The PDK used here is IHP SG13G2 with a modified .lib file: the timing, capacitance and power values were changed, while the .lef, .gds and wire RC files are unchanged. All results below are for the modified .lib, and differ from what the original PDK gives.

File: src/rtl/vga_timing_pkg.sv
// Shared 640x480 raster constants, coordinate type and range helper used by
// the sync generator and the bitmap stage that consumes its scan position.
package vga_timing_pkg;

  localparam int DEF_H_ACTIVE = 640;
  localparam int DEF_H_FP     = 16;
  localparam int DEF_H_SYNC   = 96;
  localparam int DEF_H_BP     = 48;
  localparam int DEF_V_ACTIVE = 480;
  localparam int DEF_V_FP     = 10;
  localparam int DEF_V_SYNC   = 2;
  localparam int DEF_V_BP     = 33;

  localparam int H_TOTAL = DEF_H_ACTIVE + DEF_H_FP + DEF_H_SYNC + DEF_H_BP;
  localparam int V_TOTAL = DEF_V_ACTIVE + DEF_V_FP + DEF_V_SYNC + DEF_V_BP;

  localparam int COORD_W = 12;
  typedef logic [COORD_W-1:0] coord_t;

  // Visible box drawn by the bitmap stage, inclusive bounds.
  localparam int BOX_X_LO = 192;
  localparam int BOX_X_HI = 447;
  localparam int BOX_Y_LO = 112;
  localparam int BOX_Y_HI = 367;

  function automatic logic in_range(coord_t v, coord_t lo, coord_t hi);
    return (v >= lo) && (v <= hi);
  endfunction

endpackage

File: src/rtl/vga_sync_gen_if.sv
// Raster timing bundle: the generator drives it, downstream display stages read it.
interface vga_sync_gen_if;
  logic                    pixel_tick;
  vga_timing_pkg::coord_t  pixel_x;
  vga_timing_pkg::coord_t  pixel_y;
  logic                    video_on;
  logic                    hsync;
  logic                    vsync;
  logic                    line_tick;
  logic                    frame_tick;

  modport master (
    output pixel_tick, pixel_x, pixel_y, video_on, hsync, vsync, line_tick, frame_tick
  );

  modport slave (
    input  pixel_tick, pixel_x, pixel_y, video_on, hsync, vsync, line_tick, frame_tick
  );
endinterface

File: src/rtl/vga_mod_counter.sv
// Modulo-N counter with enable. Exposes both the register and its next value
// so callers can decode registered outputs aligned with the count.
module vga_mod_counter #(
  parameter int N       = 2,
  parameter int W       = 12,
  parameter bit RST_TOP = 1'b0
) (
  input  logic         clk,
  input  logic         rst,
  input  logic         en_i,
  output logic [W-1:0] cnt_o,
  output logic [W-1:0] cnt_d_o,
  output logic         wrap_o
);

  localparam logic [W-1:0] TOP     = W'(N - 1);
  localparam logic [W-1:0] RST_VAL = RST_TOP ? TOP : '0;

  logic [W-1:0] cnt_q, cnt_d;

  always_comb begin
    cnt_d = cnt_q;
    if (en_i) cnt_d = (cnt_q == TOP) ? '0 : cnt_q + W'(1);
  end

  always_ff @(posedge clk or posedge rst) begin
    if (rst) cnt_q <= RST_VAL;
    else     cnt_q <= cnt_d;
  end

  assign cnt_o   = cnt_q;
  assign cnt_d_o = cnt_d;
  assign wrap_o  = en_i && (cnt_q == TOP);

endmodule

File: src/rtl/vga_sync_gen.sv
// VGA raster timing: clock-enable pixel divider, h/v scan counters and
// registered sync/blank/tick decodes that always match the shown position.
module vga_sync_gen
  import vga_timing_pkg::*;
#(
  parameter int H_ACTIVE = DEF_H_ACTIVE,
  parameter int H_FP     = DEF_H_FP,
  parameter int H_SYNC   = DEF_H_SYNC,
  parameter int H_BP     = DEF_H_BP,
  parameter int V_ACTIVE = DEF_V_ACTIVE,
  parameter int V_FP     = DEF_V_FP,
  parameter int V_SYNC   = DEF_V_SYNC,
  parameter int V_BP     = DEF_V_BP,
  parameter int CLK_DIV  = 4,
  parameter bit SYNC_POL = 1'b0
) (
  input  logic           clk,
  input  logic           rst,
  vga_sync_gen_if.master vga
);

  localparam int H_TOT = H_ACTIVE + H_FP + H_SYNC + H_BP;
  localparam int V_TOT = V_ACTIVE + V_FP + V_SYNC + V_BP;
  localparam int DIV_W = (CLK_DIV > 1) ? $clog2(CLK_DIV) : 1;

  localparam coord_t H_VIS = coord_t'(H_ACTIVE);
  localparam coord_t V_VIS = coord_t'(V_ACTIVE);
  localparam coord_t HS_LO = coord_t'(H_ACTIVE + H_FP);
  localparam coord_t HS_HI = coord_t'(H_ACTIVE + H_FP + H_SYNC - 1);
  localparam coord_t VS_LO = coord_t'(V_ACTIVE + V_FP);
  localparam coord_t VS_HI = coord_t'(V_ACTIVE + V_FP + V_SYNC - 1);

  logic [DIV_W-1:0] div_q, div_d;
  logic             div_wrap;
  coord_t           h_q, h_d, v_q, v_d;
  logic             h_wrap, v_wrap;

  logic pixel_tick_q, line_tick_q, frame_tick_q;
  logic video_on_q, hsync_q, vsync_q;

  // Divider count itself is not observed; only its wrap matters.
  logic unused_div;
  assign unused_div = ^{div_q, div_d};

  vga_mod_counter #(.N(CLK_DIV), .W(DIV_W), .RST_TOP(1'b0)) u_div (
    .clk     (clk),
    .rst     (rst),
    .en_i    (1'b1),
    .cnt_o   (div_q),
    .cnt_d_o (div_d),
    .wrap_o  (div_wrap)
  );

  // Reset parks the scan on the last blank pixel so the first step lands on (0,0).
  vga_mod_counter #(.N(H_TOT), .W(COORD_W), .RST_TOP(1'b1)) u_h (
    .clk     (clk),
    .rst     (rst),
    .en_i    (pixel_tick_q),
    .cnt_o   (h_q),
    .cnt_d_o (h_d),
    .wrap_o  (h_wrap)
  );

  vga_mod_counter #(.N(V_TOT), .W(COORD_W), .RST_TOP(1'b1)) u_v (
    .clk     (clk),
    .rst     (rst),
    .en_i    (h_wrap),
    .cnt_o   (v_q),
    .cnt_d_o (v_d),
    .wrap_o  (v_wrap)
  );

  // Decodes use next-state counts so they change on the same edge as pixel_x/y.
  always_ff @(posedge clk or posedge rst) begin
    if (rst) begin
      pixel_tick_q <= 1'b0;
      line_tick_q  <= 1'b0;
      frame_tick_q <= 1'b0;
      video_on_q   <= 1'b0;
      hsync_q      <= !SYNC_POL;
      vsync_q      <= !SYNC_POL;
    end else begin
      pixel_tick_q <= div_wrap;
      line_tick_q  <= h_wrap;
      frame_tick_q <= h_wrap && v_wrap;
      video_on_q   <= (h_d < H_VIS) && (v_d < V_VIS);
      hsync_q      <= in_range(h_d, HS_LO, HS_HI) ? SYNC_POL : !SYNC_POL;
      vsync_q      <= in_range(v_d, VS_LO, VS_HI) ? SYNC_POL : !SYNC_POL;
    end
  end

  assign vga.pixel_tick = pixel_tick_q;
  assign vga.pixel_x    = h_q;
  assign vga.pixel_y    = v_q;
  assign vga.video_on   = video_on_q;
  assign vga.hsync      = hsync_q;
  assign vga.vsync      = vsync_q;
  assign vga.line_tick  = line_tick_q;
  assign vga.frame_tick = frame_tick_q;

endmodule
File: src/flat_wrapper.sv
// flat-port wrapper written by rule: the top's interface ports become plain ports
module vga_sync_gen_flat import vga_timing_pkg::*;
#(
  parameter int H_ACTIVE = DEF_H_ACTIVE,
  parameter int H_FP     = DEF_H_FP,
  parameter int H_SYNC   = DEF_H_SYNC,
  parameter int H_BP     = DEF_H_BP,
  parameter int V_ACTIVE = DEF_V_ACTIVE,
  parameter int V_FP     = DEF_V_FP,
  parameter int V_SYNC   = DEF_V_SYNC,
  parameter int V_BP     = DEF_V_BP,
  parameter int CLK_DIV  = 4,
  parameter bit SYNC_POL = 1'b0
)
  (clk, rst, vga_pixel_tick, vga_pixel_x, vga_pixel_y, vga_video_on, vga_hsync, vga_vsync, vga_line_tick, vga_frame_tick);
  vga_sync_gen_if vga_i ();
  input  logic clk;
  input  logic rst;
  output wire logic [$bits(vga_i.pixel_tick)-1:0] vga_pixel_tick;
  output wire logic [$bits(vga_i.pixel_x)-1:0] vga_pixel_x;
  output wire logic [$bits(vga_i.pixel_y)-1:0] vga_pixel_y;
  output wire logic [$bits(vga_i.video_on)-1:0] vga_video_on;
  output wire logic [$bits(vga_i.hsync)-1:0] vga_hsync;
  output wire logic [$bits(vga_i.vsync)-1:0] vga_vsync;
  output wire logic [$bits(vga_i.line_tick)-1:0] vga_line_tick;
  output wire logic [$bits(vga_i.frame_tick)-1:0] vga_frame_tick;
  assign vga_pixel_tick = vga_i.pixel_tick;
  assign vga_pixel_x = vga_i.pixel_x;
  assign vga_pixel_y = vga_i.pixel_y;
  assign vga_video_on = vga_i.video_on;
  assign vga_hsync = vga_i.hsync;
  assign vga_vsync = vga_i.vsync;
  assign vga_line_tick = vga_i.line_tick;
  assign vga_frame_tick = vga_i.frame_tick;
  vga_sync_gen #(.H_ACTIVE(H_ACTIVE), .H_FP(H_FP), .H_SYNC(H_SYNC), .H_BP(H_BP), .V_ACTIVE(V_ACTIVE), .V_FP(V_FP), .V_SYNC(V_SYNC), .V_BP(V_BP), .CLK_DIV(CLK_DIV), .SYNC_POL(SYNC_POL)) u_core (.clk(clk), .rst(rst), .vga(vga_i));
endmodule
File: config.mk
export PLATFORM = ihp-sg13g2
export DESIGN_NAME = vga_sync_gen_flat
export DESIGN_NICKNAME = d
export VERILOG_FILES = /design/src/rtl/vga_timing_pkg.sv /design/src/rtl/vga_sync_gen_if.sv /design/src/rtl/vga_mod_counter.sv /design/src/rtl/vga_sync_gen.sv /design/src/flat_wrapper.sv
export SDC_FILE = /design/constraint.sdc
export NUM_CORES = 1
export LEC_CHECK = 0
export BUFFER_PORTS_ARGS = -buffer_cell sg13g2_buf_2
export CAP_MARGIN = 40
export CORE_AREA = 20 20 103 106
export CTS_CLUSTER_SIZE = 5
export DETAILED_ROUTE_END_ITERATION = 10
export DIE_AREA = 0 0 123 126
export LIB_FILES = /design/modified/sg13g2_stdcell_typ_1p20V_25C.lib
export MAX_ROUTING_LAYER = Metal4
export PLACE_DENSITY_LB_ADDON = 0.15
export SLEW_MARGIN = 20
export SYNTH_ARGS = -nofsm -noshare
export SYNTH_HDL_FRONTEND = slang
export SYNTH_SLANG_ARGS = --single-unit
export TNS_END_PERCENT = 100
File: constraint.sdc
create_clock -name clk -period 2.1 [get_ports clk]
set_clock_uncertainty 0.15 [all_clocks]
set_input_delay 0.21 -clock clk [delete_from_list [all_inputs] [get_ports clk]]
set_output_delay 0.21 -clock clk [all_outputs]
set_load 0.005 [all_outputs]
File: ihp-sg13g2_excerpts/config.mk
# Some lines of ihp-sg13g2/config.mk
# The design's config.mk overrides what is set with ?=.
export DONT_USE_CELLS += \
sg13g2_lgcp_1 \
sg13g2_sighold \
sg13g2_slgcp_1 \
sg13g2_dfrbp_2
export MIN_ROUTING_LAYER    ?= Metal2
export MAX_ROUTING_LAYER    ?= Metal5
File: ihp-sg13g2_excerpts/tech.lef
# Some lines of ihp-sg13g2/lef/sg13g2_tech.lef
LAYER Metal2
  TYPE ROUTING ;
  DIRECTION VERTICAL ;
  PITCH 0.48 ;
  WIDTH 0.20 ;
END Metal2
LAYER Metal3
  TYPE ROUTING ;
  DIRECTION HORIZONTAL ;
  PITCH 0.42 ;
  WIDTH 0.20 ;
END Metal3
LAYER Metal4
  TYPE ROUTING ;
  DIRECTION VERTICAL ;
  PITCH 0.48 ;
  WIDTH 0.20 ;
END Metal4
LAYER Metal5
  TYPE ROUTING ;
  DIRECTION HORIZONTAL ;
  PITCH 0.42 ;
  WIDTH 0.20 ;
END Metal5
# Some lines of ihp-sg13g2/lef/sg13g2_stdcell.lef
SITE CoreSite
  CLASS CORE ;
  SIZE 0.48 BY 3.78 ;
END CoreSite
File: ihp-sg13g2_excerpts/setRC.tcl
# Some lines of ihp-sg13g2/setRC.tcl
# Resistance in kohm and capacitance in pF, per um of wire. Final timing uses extracted values instead.
set_layer_rc -layer Metal2 -resistance 2.53519E-03 -capacitance 1.69121E-04
set_layer_rc -layer Metal3 -resistance 1.54329E-03 -capacitance 1.82832E-04
set_layer_rc -layer Metal4 -resistance 6.31424E-04 -capacitance 1.66454E-04
set_layer_rc -layer Metal5 -resistance 6.84051E-04 -capacitance 8.57431E-05
set_wire_rc -signal -resistance 2.07259E-03 -capacitance 1.73072E-04
set_wire_rc -clock -resistance 2.48603E-03 -capacitance 1.44812E-04
File: ihp-sg13g2_excerpts/modified/cells.lib
/* Modified .lib (not the original IHP SG13G2 values) */
/* An excerpt, not the whole library; the values are the modified ones that the flow read. It holds,
   for a selection of cell families, the type with the most instances after synthesis of the first
   run. It also covers part of the worst setup path after layout of the first run. Some of that
   path's arcs have their delay table, with only the index points near the path's slews and loads.
   Further tables are examples, with their first few index points only. Other cells, attributes and
   tables are omitted. */
/* /design/modified/sg13g2_stdcell_typ_1p20V_25C.lib (modified) */
library (sg13g2_stdcell_typ_1p20V_25C) {
  delay_model : table_lookup;
  capacitive_load_unit (1,pf);
  leakage_power_unit : "1pW";
  time_unit : "1ns";
  voltage_unit : "1V";
  input_threshold_pct_fall : 50;
  input_threshold_pct_rise : 50;
  nom_voltage : 1.2;
  output_threshold_pct_fall : 50;
  output_threshold_pct_rise : 50;
  slew_lower_threshold_pct_fall : 20;
  slew_lower_threshold_pct_rise : 20;
  slew_upper_threshold_pct_fall : 80;
  slew_upper_threshold_pct_rise : 80;
  power_lut_template (POWER_7x7ds1) {
    variable_1 : input_transition_time;
    variable_2 : total_output_net_capacitance;
  }
  lu_table_template (TIMING_DELAY_7x7ds1) {
    variable_1 : input_net_transition;
    variable_2 : total_output_net_capacitance;
  }
  power_lut_template (passive_POWER_7x1ds1) {
    variable_1 : input_transition_time;
  }
  cell (sg13g2_a21o_1) {
    area : 12.7008;
    cell_leakage_power : 115.556;
    pin (X) {
      direction : "output";
      function : "((A1*A2)+B1)";
      max_capacitance : 0.3;
      timing () {
        related_pin : "A1";
        timing_sense : positive_unate;
        timing_type : combinational;
        cell_rise (TIMING_DELAY_7x7ds1) {
          index_1 ("0.0186, 0.0966, 0.174");
          index_2 ("0.001, 0.0234, 0.039");
          values ( \
            "0.0734995, 0.137829, 0.17788", \
            "0.106145, 0.170588, 0.21062", \
            "0.129281, 0.194745, 0.234809" \
          );
        }
      }
    }
    pin (A1) {
      direction : "input";
      capacitance : 0.00244582;
      rise_capacitance : 0.00243898;
      fall_capacitance : 0.00245267;
    }
    pin (A2) {
      direction : "input";
      capacitance : 0.00252661;
      rise_capacitance : 0.00256625;
      fall_capacitance : 0.00248695;
    }
    pin (B1) {
      direction : "input";
      capacitance : 0.00236847;
      rise_capacitance : 0.00242636;
      fall_capacitance : 0.00231058;
    }
  }
  cell (sg13g2_and4_1) {
    area : 14.5152;
    cell_leakage_power : 103.298;
    pin (X) {
      direction : "output";
      function : "(A*B*C*D)";
      max_capacitance : 0.3;
      timing () {
        related_pin : "B";
        timing_sense : positive_unate;
        timing_type : combinational;
        cell_rise (TIMING_DELAY_7x7ds1) {
          index_1 ("0.0186, 0.0966, 0.174");
          index_2 ("0.001, 0.0234");
          values ( \
            "0.154375, 0.255064", \
            "0.190026, 0.291059", \
            "0.218478, 0.321279" \
          );
        }
      }
    }
    pin (A) {
      direction : "input";
      capacitance : 0.00172993;
      rise_capacitance : 0.00172017;
      fall_capacitance : 0.00173969;
    }
    pin (B) {
      direction : "input";
      capacitance : 0.00182193;
      rise_capacitance : 0.00184709;
      fall_capacitance : 0.00179676;
    }
    pin (C) {
      direction : "input";
      capacitance : 0.00181857;
      rise_capacitance : 0.00185053;
      fall_capacitance : 0.00178661;
    }
    pin (D) {
      direction : "input";
      capacitance : 0.00182438;
      rise_capacitance : 0.00186323;
      fall_capacitance : 0.00178552;
    }
  }
  cell (sg13g2_dfrbpq_1) {
    area : 48.9888;
    cell_leakage_power : 347.151;
    pin (Q) {
      direction : "output";
      function : "IQ";
      max_capacitance : 0.3;
      timing () {
        related_pin : "CLK";
        timing_sense : non_unate;
        timing_type : rising_edge;
        cell_fall (TIMING_DELAY_7x7ds1) {
          index_1 ("0.0186, 0.0966");
          index_2 ("0.001, 0.0234");
          values ( \
            "0.155828, 0.211209", \
            "0.193813, 0.249322" \
          );
        }
      }
    }
    pin (CLK) {
      direction : "input";
      capacitance : 0.00213265;
      rise_capacitance : 0.0022864;
      fall_capacitance : 0.00195328;
      internal_power () {
        rise_power (passive_POWER_7x1ds1) {
          index_1 ("0.0186, 0.0966, 0.174");
          values ( \
            "0.0160179, 0.0154577, 0.015496" \
          );
        }
      }
    }
    pin (D) {
      direction : "input";
      capacitance : 0.00109311;
      rise_capacitance : 0.00108534;
      fall_capacitance : 0.00110088;
    }
    pin (RESET_B) {
      direction : "input";
      capacitance : 0.00391673;
      rise_capacitance : 0.00392437;
      fall_capacitance : 0.00391035;
    }
    ff (IQ,IQN) {
      clear : "RESET_B'";
      clocked_on : "CLK";
      next_state : "D";
    }
  }
  cell (sg13g2_inv_1) {
    area : 5.4432;
    cell_leakage_power : 45.3623;
    pin (Y) {
      direction : "output";
      function : "!(A)";
      max_capacitance : 0.3;
      timing () {
        related_pin : "A";
        timing_sense : negative_unate;
        timing_type : combinational;
        cell_rise (TIMING_DELAY_7x7ds1) {
          index_1 ("0.0186, 0.0966");
          index_2 ("0.001, 0.0234, 0.039");
          values ( \
            "0.0220042, 0.0908397, 0.137107", \
            "0.0426217, 0.136296, 0.184406" \
          );
        }
      }
      internal_power () {
        related_pin : "A";
        rise_power (POWER_7x7ds1) {
          index_1 ("0.0186, 0.0966");
          index_2 ("0.001, 0.0234, 0.039");
          values ( \
            "0.00173094, 0.00222588, 0.00221908", \
            "0.00173043, 0.00195037, 0.00203776" \
          );
        }
      }
    }
    pin (A) {
      direction : "input";
      capacitance : 0.0025807;
      rise_capacitance : 0.00262728;
      fall_capacitance : 0.00253414;
    }
  }
  cell (sg13g2_nand2_1) {
    area : 7.2576;
    cell_leakage_power : 40.6228;
    pin (Y) {
      direction : "output";
      function : "!(A*B)";
      max_capacitance : 0.3;
      timing () {
        related_pin : "A";
        timing_sense : negative_unate;
        timing_type : combinational;
        cell_rise (TIMING_DELAY_7x7ds1) {
          index_1 ("0.0186, 0.0966, 0.174");
          index_2 ("0.001, 0.0234, 0.039");
          values ( \
            "0.0211277, 0.0807801, 0.120989", \
            "0.0406462, 0.120447, 0.162091", \
            "0.0503867, 0.151876, 0.198494" \
          );
        }
      }
    }
    pin (A) {
      direction : "input";
      capacitance : 0.00222217;
      rise_capacitance : 0.00225428;
      fall_capacitance : 0.00219005;
    }
    pin (B) {
      direction : "input";
      capacitance : 0.00229315;
      rise_capacitance : 0.00238394;
      fall_capacitance : 0.00220235;
    }
  }
  cell (sg13g2_nor3_1) {
    area : 9.072;
    cell_leakage_power : 58.0013;
    pin (Y) {
      direction : "output";
      function : "!(A+B+C)";
      max_capacitance : 0.3;
    }
    pin (A) {
      direction : "input";
      capacitance : 0.00261955;
      rise_capacitance : 0.00258401;
      fall_capacitance : 0.00265508;
    }
    pin (B) {
      direction : "input";
      capacitance : 0.00262937;
      rise_capacitance : 0.00262101;
      fall_capacitance : 0.00263774;
    }
    pin (C) {
      direction : "input";
      capacitance : 0.00252192;
      rise_capacitance : 0.00258928;
      fall_capacitance : 0.00245457;
    }
  }
  cell (sg13g2_nor4_2) {
    area : 21.7728;
    pin (Y) {
      direction : "output";
      function : "!(A+B+C+D)";
      max_capacitance : 0.6;
      timing () {
        related_pin : "B";
        timing_sense : negative_unate;
        timing_type : combinational;
        cell_rise (TIMING_DELAY_7x7ds1) {
          index_1 ("0.0186, 0.0966, 0.174, 0.3294");
          index_2 ("0.001, 0.0468, 0.078");
          values ( \
            "0.110658, 0.396457, 0.588352", \
            "0.137043, 0.424224, 0.616503", \
            "0.154215, 0.446308, 0.638993", \
            "0.177876, 0.488183, 0.681905" \
          );
        }
      }
    }
    pin (A) {
      direction : "input";
      capacitance : 0.00501023;
      rise_capacitance : 0.00495234;
      fall_capacitance : 0.0050681;
    }
    pin (B) {
      direction : "input";
      capacitance : 0.00497393;
      rise_capacitance : 0.00495883;
      fall_capacitance : 0.00498902;
    }
    pin (C) {
      direction : "input";
      capacitance : 0.00493469;
      rise_capacitance : 0.00495913;
      fall_capacitance : 0.00491025;
    }
    pin (D) {
      direction : "input";
      capacitance : 0.00481455;
      rise_capacitance : 0.00497525;
      fall_capacitance : 0.00465386;
    }
  }
  cell (sg13g2_o21ai_1) {
    area : 9.072;
    cell_leakage_power : 93.7136;
    pin (Y) {
      direction : "output";
      function : "!((A1+A2)*B1)";
      max_capacitance : 0.3;
      timing () {
        related_pin : "A1";
        timing_sense : negative_unate;
        timing_type : combinational;
        cell_rise (TIMING_DELAY_7x7ds1) {
          index_1 ("0.0186, 0.0966, 0.174");
          index_2 ("0.001, 0.0234, 0.039");
          values ( \
            "0.0641678, 0.214682, 0.317745", \
            "0.0915344, 0.245791, 0.349125", \
            "0.109329, 0.272414, 0.376127" \
          );
        }
      }
    }
    pin (A1) {
      direction : "input";
      capacitance : 0.00232637;
      rise_capacitance : 0.00239028;
      fall_capacitance : 0.00226245;
    }
    pin (A2) {
      direction : "input";
      capacitance : 0.00230501;
      rise_capacitance : 0.002434;
      fall_capacitance : 0.00217603;
    }
    pin (B1) {
      direction : "input";
      capacitance : 0.00221464;
      rise_capacitance : 0.00227674;
      fall_capacitance : 0.00215255;
    }
  }
  cell (sg13g2_or2_1) {
    area : 9.072;
    cell_leakage_power : 56.2985;
    pin (X) {
      direction : "output";
      function : "(A+B)";
      max_capacitance : 0.3;
    }
    pin (A) {
      direction : "input";
      capacitance : 0.00222187;
      rise_capacitance : 0.00221337;
      fall_capacitance : 0.00223037;
    }
    pin (B) {
      direction : "input";
      capacitance : 0.00206741;
      rise_capacitance : 0.00211406;
      fall_capacitance : 0.00202074;
    }
  }
  cell (sg13g2_or2_2) {
    area : 10.8864;
    pin (X) {
      direction : "output";
      function : "(A+B)";
      max_capacitance : 0.6;
      timing () {
        related_pin : "A";
        timing_sense : positive_unate;
        timing_type : combinational;
        cell_fall (TIMING_DELAY_7x7ds1) {
          index_1 ("0.0186, 0.0966");
          index_2 ("0.001, 0.0468");
          values ( \
            "0.198939, 0.32838", \
            "0.249521, 0.379823" \
          );
        }
      }
    }
    pin (A) {
      direction : "input";
      capacitance : 0.00221048;
      rise_capacitance : 0.00219993;
      fall_capacitance : 0.00222104;
    }
    pin (B) {
      direction : "input";
      capacitance : 0.00205527;
      rise_capacitance : 0.00210243;
      fall_capacitance : 0.0020081;
    }
  }
  cell (sg13g2_xnor2_1) {
    area : 14.5152;
    cell_leakage_power : 79.8545;
    pin (Y) {
      direction : "output";
      function : "!(A^B)";
      max_capacitance : 0.3;
      timing () {
        related_pin : "B";
        timing_sense : non_unate;
        timing_type : combinational;
        cell_rise (TIMING_DELAY_7x7ds1) {
          index_1 ("0.0966, 0.174");
          index_2 ("0.001, 0.0234");
          values ( \
            "0.122211, 0.350281", \
            "0.150963, 0.405805" \
          );
        }
      }
      internal_power () {
        related_pin : "B";
        rise_power (POWER_7x7ds1) {
          index_1 ("0.0186, 0.0966, 0.174");
          index_2 ("0.001, 0.0234, 0.039");
          values ( \
            "0.00867058, 0.00863454, 0.00843783", \
            "0.00830304, 0.00847488, 0.00843312", \
            "0.00830912, 0.00849008, 0.00843014" \
          );
        }
      }
    }
    pin (A) {
      direction : "input";
      capacitance : 0.00550935;
      rise_capacitance : 0.00554188;
      fall_capacitance : 0.00547683;
    }
    pin (B) {
      direction : "input";
      capacitance : 0.00498654;
      rise_capacitance : 0.00500742;
      fall_capacitance : 0.00496567;
    }
  }
}
The following results are with the modified .lib, not the original.
; ---- Use of the excerpt's cells after synthesis of the first run
[synth_cells_by_type]
columns = cell_type, n, total_area_um2
row1 = dfrbpq_1, 32, 1567.6
row2 = inv_1, 18, 98.0
row3 = xnor2_1, 11, 159.7
row4 = nand2_1, 11, 79.8
row5 = nor3_1, 9, 81.6
row6 = or2_1, 5, 45.4
row7 = and4_1, 3, 43.5
row8 = a21o_1, 3, 38.1
row9 = or2_2, 2, 21.8
row10 = nor4_2, 1, 21.8
row11 = o21ai_1, 1, 9.1
row12 = other types (13), 47, 504.4
row13 = total, 143, 2670.8

; ---- Cell delays on the worst setup path of the routed design of the first run
; Loads are pin plus wire capacitance. Wire resistance can move a delay away from a plain table lookup.
[layout_path_start]
kind = reg2reg
launch_clk_at_ns = 0.2618
[layout_path_arcs]
columns = cell_type, pins, edge_in_out, wire_delay_in_ns, in_slew_ns, load_cap_pF, arc_delay_ns
row1 = dfrbpq_1, CLK to Q, rise to fall, 0.0000, 0.0418, 0.0213, 0.2171
row2 = or2_2, A to X, fall to fall, 0.0002, 0.0737, 0.0107, 0.2621
row3 = or4_1, B to X, fall to fall, 0.0001, 0.0722, 0.0108, 0.3922
row4 = nor4_2, B to Y, fall to rise, 0.0001, 0.1083, 0.0059, 0.1702
row5 = xnor2_1, B to Y, rise to rise, 0.0000, 0.1240, 0.0087, 0.2140
row6 = or2_1, B to X, rise to rise, 0.0000, 0.1864, 0.0034, 0.1938
row7 = and4_1, B to X, rise to rise, 0.0000, 0.0503, 0.0018, 0.1722
[layout_path_end]
arrival_ns = 1.8841
t_required_ns = 2.0962
setup_slack_ns = 0.2122

The following results are with the modified .lib, not the original.
==> results of run 1 <==
-- stage by stage --
step / util, % / power [µW] / std cells / setup WS (ps) / hold WS (ps)
2_1_floorplan: - / 1180 / 143 / 316 / 92.8
3_3_place_gp: 43.6 / 1180 / 180 / 274 / 102
3_5_place_dp: 43.6 / 1180 / 180 / 214 / 110
4_1_cts: 45.5 / 1440 / 189 / 191 / 72.2
5_1_grt: 45.5 / 1460 / 189 / 79.1 / 78.0
6_report: 45.5 / 1440 / 189 / 212 / 72.4
-- logic make-up (layout without fill, tap and decap cells) --
group	Yosys count	count (layout)	share of synthesized area [%]
simple gates	68	68	25.1
xor+xnor	17	17	9.24
flops	32	32	58.7
compound gates	8	8	3.33
buf+inv	18	64	3.67
-- layout by cell type (no fill, tap or decap), drive strengths merged --
cell / count
xnor2: 11
or4: 4
and2: 3
buf: 46
nand3: 9
nor2: 5
dfrbpq: 32
or2: 7
a21o: 3
a21oi: 3
inv: 18
nand2b: 5
nor3: 9
xor2: 6
and3: 1
o21ai: 1
and4: 3
nand2: 11
nor4: 4
nand4: 2
a221oi: 1
or3: 4
nor2b: 1
-- final timing paths --
path | from | to | slack [ps] | cells after the start
worst max-delay path | u_core.u_h.cnt_o[11] | u_core.vga.video_on | 210 | 6
worst min-delay path | rst | u_core.u_h.cnt_o[8] | 70 | 2
worst max register to register | u_core.u_h.cnt_o[11] | u_core.vga.video_on | 210 | 6
worst min register to register | u_core.u_div.cnt_o[0] | u_core.u_div.cnt_o[0] | 120 | 1
max in group asynchronous | rst | u_core.u_v.cnt_o[4] | 1180 | 4
min in group clk | u_core.u_div.cnt_o[0] | u_core.u_div.cnt_o[0] | 120 | 1
-- final cells by class --
class,instances,share of cell area [%]
Inverter,18,3.13
Multi-Input combinational cell,93,32.2
Clock buffer,9,4.18
Sequential cell,32,50.1
Timing Repair Buffer,37,10.4
-- where the power goes --
| part | switching (µW) | total [µW] | internal, µW |
|---|---|---|---|
| sequential | 0 | 1160 | 1160 |
| combinational | 6.88 | 8.75 | 1.86 |
| clock | 122 | 270 | 148 |
-- worst reg2reg max path, stage by stage (launching register included) --
cell      delay, ps
dfrbpq_1        220
or2_2           260
or4_1           390
nor4_2          170
xnor2_1         210
or2_1           190
and4_1          170
-- state kept, by name (all words and copies together), names as in the netlist --
| signal | cells |
|---|---|
| u_core.vga.frame_tick | 1 |
| u_core.u_v.cnt_o | 12 |
| u_core.vga.hsync | 1 |
| u_core.u_h.cnt_o | 12 |
| u_core.vga.video_on | 1 |
| u_core.vga.line_tick | 1 |
| u_core.vga.vsync | 1 |
| u_core.vga.pixel_tick | 1 |
| u_core.u_div.cnt_o | 2 |
-- Yosys cell counts, types with 4 or more instances --
cell type / instances / area (µm²)
inv_1: 18 / 98.0
nand2_1: 11 / 79.8
nand2b_1: 5 / 45.4
nor3_1: 9 / 81.6
or3_1: 4 / 50.8
nand3_1: 9 / 81.6
or4_1: 4 / 58.1
or2_1: 5 / 45.4
dfrbpq_1: 32 / 1570
xor2_1: 6 / 87.1
nor2_1: 5 / 36.3
xnor2_1: 11 / 160
-- per-layer routing --
metal | part of all wire, % | up-vias | wire, µm
Metal4 | 1.6 | 0 | 75
Metal1 | - | 602 | -
Metal3 | 47 | 12 | 2170
Metal5 | 0 | - | 0
Metal2 | 51 | 505 | 2350
==> flow_summary.json, run 1 <==
{
  "status": "finished, final reports clean",
  "syn_inst": 143,
  "gp_congestion": 0.616,
  "power.leakage_uw": 0.115,
  "n_antenna_cell": 0,
  "synth_flop_cell": "dfrbpq_1",
  "areaGrowthSynthToFinish_pct": 17.1,
  "start_util_pct": 38.9,
  "drive_above_1_share_pct": 22.8,
  "totalWireLength_um": 4590,
  "nets": 193,
  "synth_area_mm2": 0.00267,
  "vias": 1119,
  "fin_crit_ps": 1890,
  "seq_area_mm2": 0.00157,
  "hold_violations": 0,
  "rsz0062_at_grt": "false",
  "cp_data_required_time_ps": 2100,
  "clk_latency_ps": 270,
  "ir_drop_mv": 2.94,
  "ioPinCount": 32,
  "cp-start-kind": "flip-flop",
  "postRouteAntennaNets": 0,
  "coreArea_mm2": 0.00687,
  "powerDensity_mw_per_mm2": 459,
  "final_area_mm2": 0.00313,
  "ctsResizeCount": 0,
  "cts_buffers": 9,
  "placementRows": 22,
  "cp-end-kind": "flip-flop",
  "yosysWarnings": 1,
  "path_buf_inv": 0,
  "syn_nets": 145,
  "post_dp_cell_area_mm2": 0.00300,
  "synth.avg_cell_area_um2": 18.7,
  "min_period_over_period_pct": 89.9,
  "cts.sinks": 32,
  "antenna_found_initial": 0,
  "slew_violations": 0,
  "drv_cap": 0,
  "cts_tree": "done",
  "dieArea_mm2": 0.0155,
  "hold_buffers": 0,
  "drt_iter0_drc": 75,
  "synth_cell_type_count": 24,
  "tap_cells": 0,
  "dieWidth_um": 123,
  "worstMarginPinSlew_ps": 386,
  "cts_buffer_depth": 2,
  "grt_overflow": 0,
  "viasPerCell": 5.92,
  "cp_max_fo": 5,
  "critPathKind": "reg2reg",
  "max_stage_delay_ps": 390,
  "path_delay_family": "simple AND/OR/NAND/NOR gates",
  "nFillCells": 434,
  "grt_usage_pct": 6.12,
  "setup_violations": 0,
  "grt.busiest_layer": "Metal2",
  "relSlewSlack_pct": 84.6,
  "crit_arrival_ps": 1880,
  "root_buffer": "buf_4",
  "wl_per_cell_um": 24.3,
  "grt_start_max_net_pins": 9,
  "clock.fmax_mhz": 530,
  "final.setup.tns_ps": 0,
  "port_buffers": 31,
  "drc": 0,
  "grt_pass1_wl_um": 7460,
  "fp.dieH_um": 126,
  "clk_pin_slew_ps": 40,
  "dp_hpwl_um": 3640,
  "crit_slowest_cell": "or4_1",
  "htreeDepth": 3,
  "yosysSeqAreaShare_pct": 58.7,
  "crit_chain": "or2_2, or4_1, nor4_2, xnor2_1, or2_1, and4_1",
  "post-cts-setup-buffers": 0,
  "dr.pass1.iters": 4,
  "grtUsagemetal2_pct": 11.0,
  "synth-seq-cells": 32,
  "grt_use_metal4_pct": 0,
  "grt_util_metal3_pct": 7.05,
  "grt_pass1_vias": 1204,
  "multi_input_area_mm2": 0.00101,
  "drv_fanout": 0,
  "hold_path.class": "in2async"
}
No activity file was read; power rests on OpenSTA's default activity.
==> run 2: changes to the inputs <==
==> constraint.sdc (replaced) <==
create_clock -name clk -period 2.4 [get_ports clk]
set_clock_uncertainty 0.15 [all_clocks]
set_input_delay 0.24 -clock clk [delete_from_list [all_inputs] [get_ports clk]]
set_output_delay 0.24 -clock clk [all_outputs]
set_load 0.005 [all_outputs]
The following results are with the modified .lib, not the original.
==> run 2 against run 1 <==
  * Hold slack gained 44 ps
  * Sequential share of layout area increased by 0.12 points
  * Core utilization is 0.11 points lower
  * First-iteration DRC count decreased by 19%
  * Critical path type unchanged
==> flow_summary.json, run 2 (synthesized netlist as in run 1, its figures left out) <==
{
  "post-cts-setup-buffers": 0,
  "clk_latency_ps": 270,
  "min_period_over_period_pct": 82.8,
  "power_uw": 1250,
  "status": "finished, final reports clean",
  "powerDensity_mw_per_mm2": 402,
  "start_util_pct": 38.9,
  "wl_per_cell_um": 24.9,
  "viasPerCell": 6.01,
  "cts_tree": "done",
  "dp_hpwl_um": 3740,
  "n_antenna_cell": 0,
  "clk_pin_slew_ps": 50,
  "dieWidth_um": 123,
  "totalWireLength_um": 4680,
  "final_util_pct": 45.4,
  "setup_violations": 0,
  "whs_ps": 116,
  "cp-end-kind": "flip-flop",
  "grt_start_max_net_pins": 9,
  "power.leakage_uw": 0.116,
  "ir_drop_mv": 2.19,
  "final_cell_mix": "dfrbpq_1 (32), buf_2 (31), inv_1 (18), nand2_1 (11), xnor2_1 (11)",
  "final_common_cell": "dfrbpq_1",
  "fp.dieH_um": 126,
  "hold_buffers": 0,
  "gp_congestion": 0.618,
  "hold_violations": 0,
  "r2r_end": "u_core.vga.video_on",
  "postRouteAntennaNets": 0,
  "nets": 192,
  "htreeDepth": 3,
  "relSlewSlack_pct": 84.3,
  "seq_area_mm2": 0.00157,
  "dr.pass1.iters": 4,
  "reg2reg_depth": 6,
  "cts_buffer_depth": 2,
  "ctsResizeCount": 0,
  "critPathKind": "reg2reg",
  "grt_overflow": 0,
  "slew_violations": 0,
  "hold_path.class": "in2async",
  "placementRows": 22,
  "worstMarginPinSlew_ps": 394,
  "cts_buffers": 9,
  "crit_arrival_ps": 1980,
  "grt_pass1_vias": 1166,
  "drt_iter0_drc": 61,
  "cts.sinks": 32,
  "areaGrowthSynthToFinish_pct": 16.8,
  "dieArea_mm2": 0.0155,
  "vias": 1130,
  "rsz0062_at_grt": "false",
  "coreArea_mm2": 0.00687,
  "drive_above_1_share_pct": 22.9,
  "cp-start-kind": "flip-flop",
  "root_buffer": "buf_4",
  "grt_usage_pct": 6.26,
  "antenna_found_initial": 0,
  "drc": 0,
  "multi_input_area_mm2": 0.00101,
  "cp_data_required_time_ps": 2400,
  "tap_cells": 0,
  "clock.fmax_mhz": 503,
  "ioPinCount": 32,
  "cp_max_fo": 6,
  "rrSetupSlack_ps": 410,
  "drv_fanout": 0,
  "fin_crit_ps": 1990,
  "finalNonFillerCells": 188,
  "final.setup.tns_ps": 0,
  "port_buffers": 31,
  "place_inst": 179,
  "grt_pass1_wl_um": 7380,
  "nFillCells": 433,
  "timing.rr.start": "u_core.u_h.cnt_o[10]",
  "drv_cap": 0
}
-- run 2: cell count changes in the layout (fill, tap and decap cells not counted), sizes merged --
| cell | change |
|---|---|
| buf | -1 |
-- run 2: cell type report --
cell class / instances / area share (%)
Clock buffer: 9 / 4.19
Inverter: 18 / 3.14
Multi-Input combinational cell: 93 / 32.2
Sequential cell: 32 / 50.3
Timing Repair Buffer: 36 / 10.2
-- run 2: worst max-delay path by stage --
stage / startpoint / end / depth (start not counted)
global route: u_core.u_h.cnt_o[10] / u_core.vga.vsync / 6
global placement: u_core.u_h.cnt_o[10] / u_core.vga.video_on / 6
detailed placement: u_core.u_h.cnt_o[10] / u_core.vga.video_on / 6
finish: u_core.u_h.cnt_o[10] / u_core.vga.video_on / 6
floorplan: u_core.u_h.cnt_o[10] / u_core.vga.video_on / 6
CTS: u_core.u_h.cnt_o[10] / u_core.vga.video_on / 6
-- run 2: per-layer routing --
layer   wire length [µm]  global-route usage [%]  vias up
Metal4                47                       0        0
Metal3              2160                    7.07       12
Metal5                 0                       -        -
Metal1                 -                       -      598
Metal2              2470                    11.4      520
-- run 2: worst max-delay path: stages, from the launching register on --
cell and delay (ps):
dfrbpq_1 230, or2_2 260, or4_1 400, nor4_2 170
xnor2_1 260, or2_1 210, and4_1 180
-- run 2: stage by stage --
step / worst slack, ps / area (µm²)
detailed placement: 450 / 2990
global route: 281 / 3120
floorplan: 616 / 2670
CTS: 415 / 3120
finish: 412 / 3120
global placement: 506 / 2990
-- run 2: where the power goes --
group          total, µW  internal [µW]  switching (µW)
clock                233            129             104
sequential          1010           1010               0
combinational       7.53           1.62            5.89
total               1250           1140             110
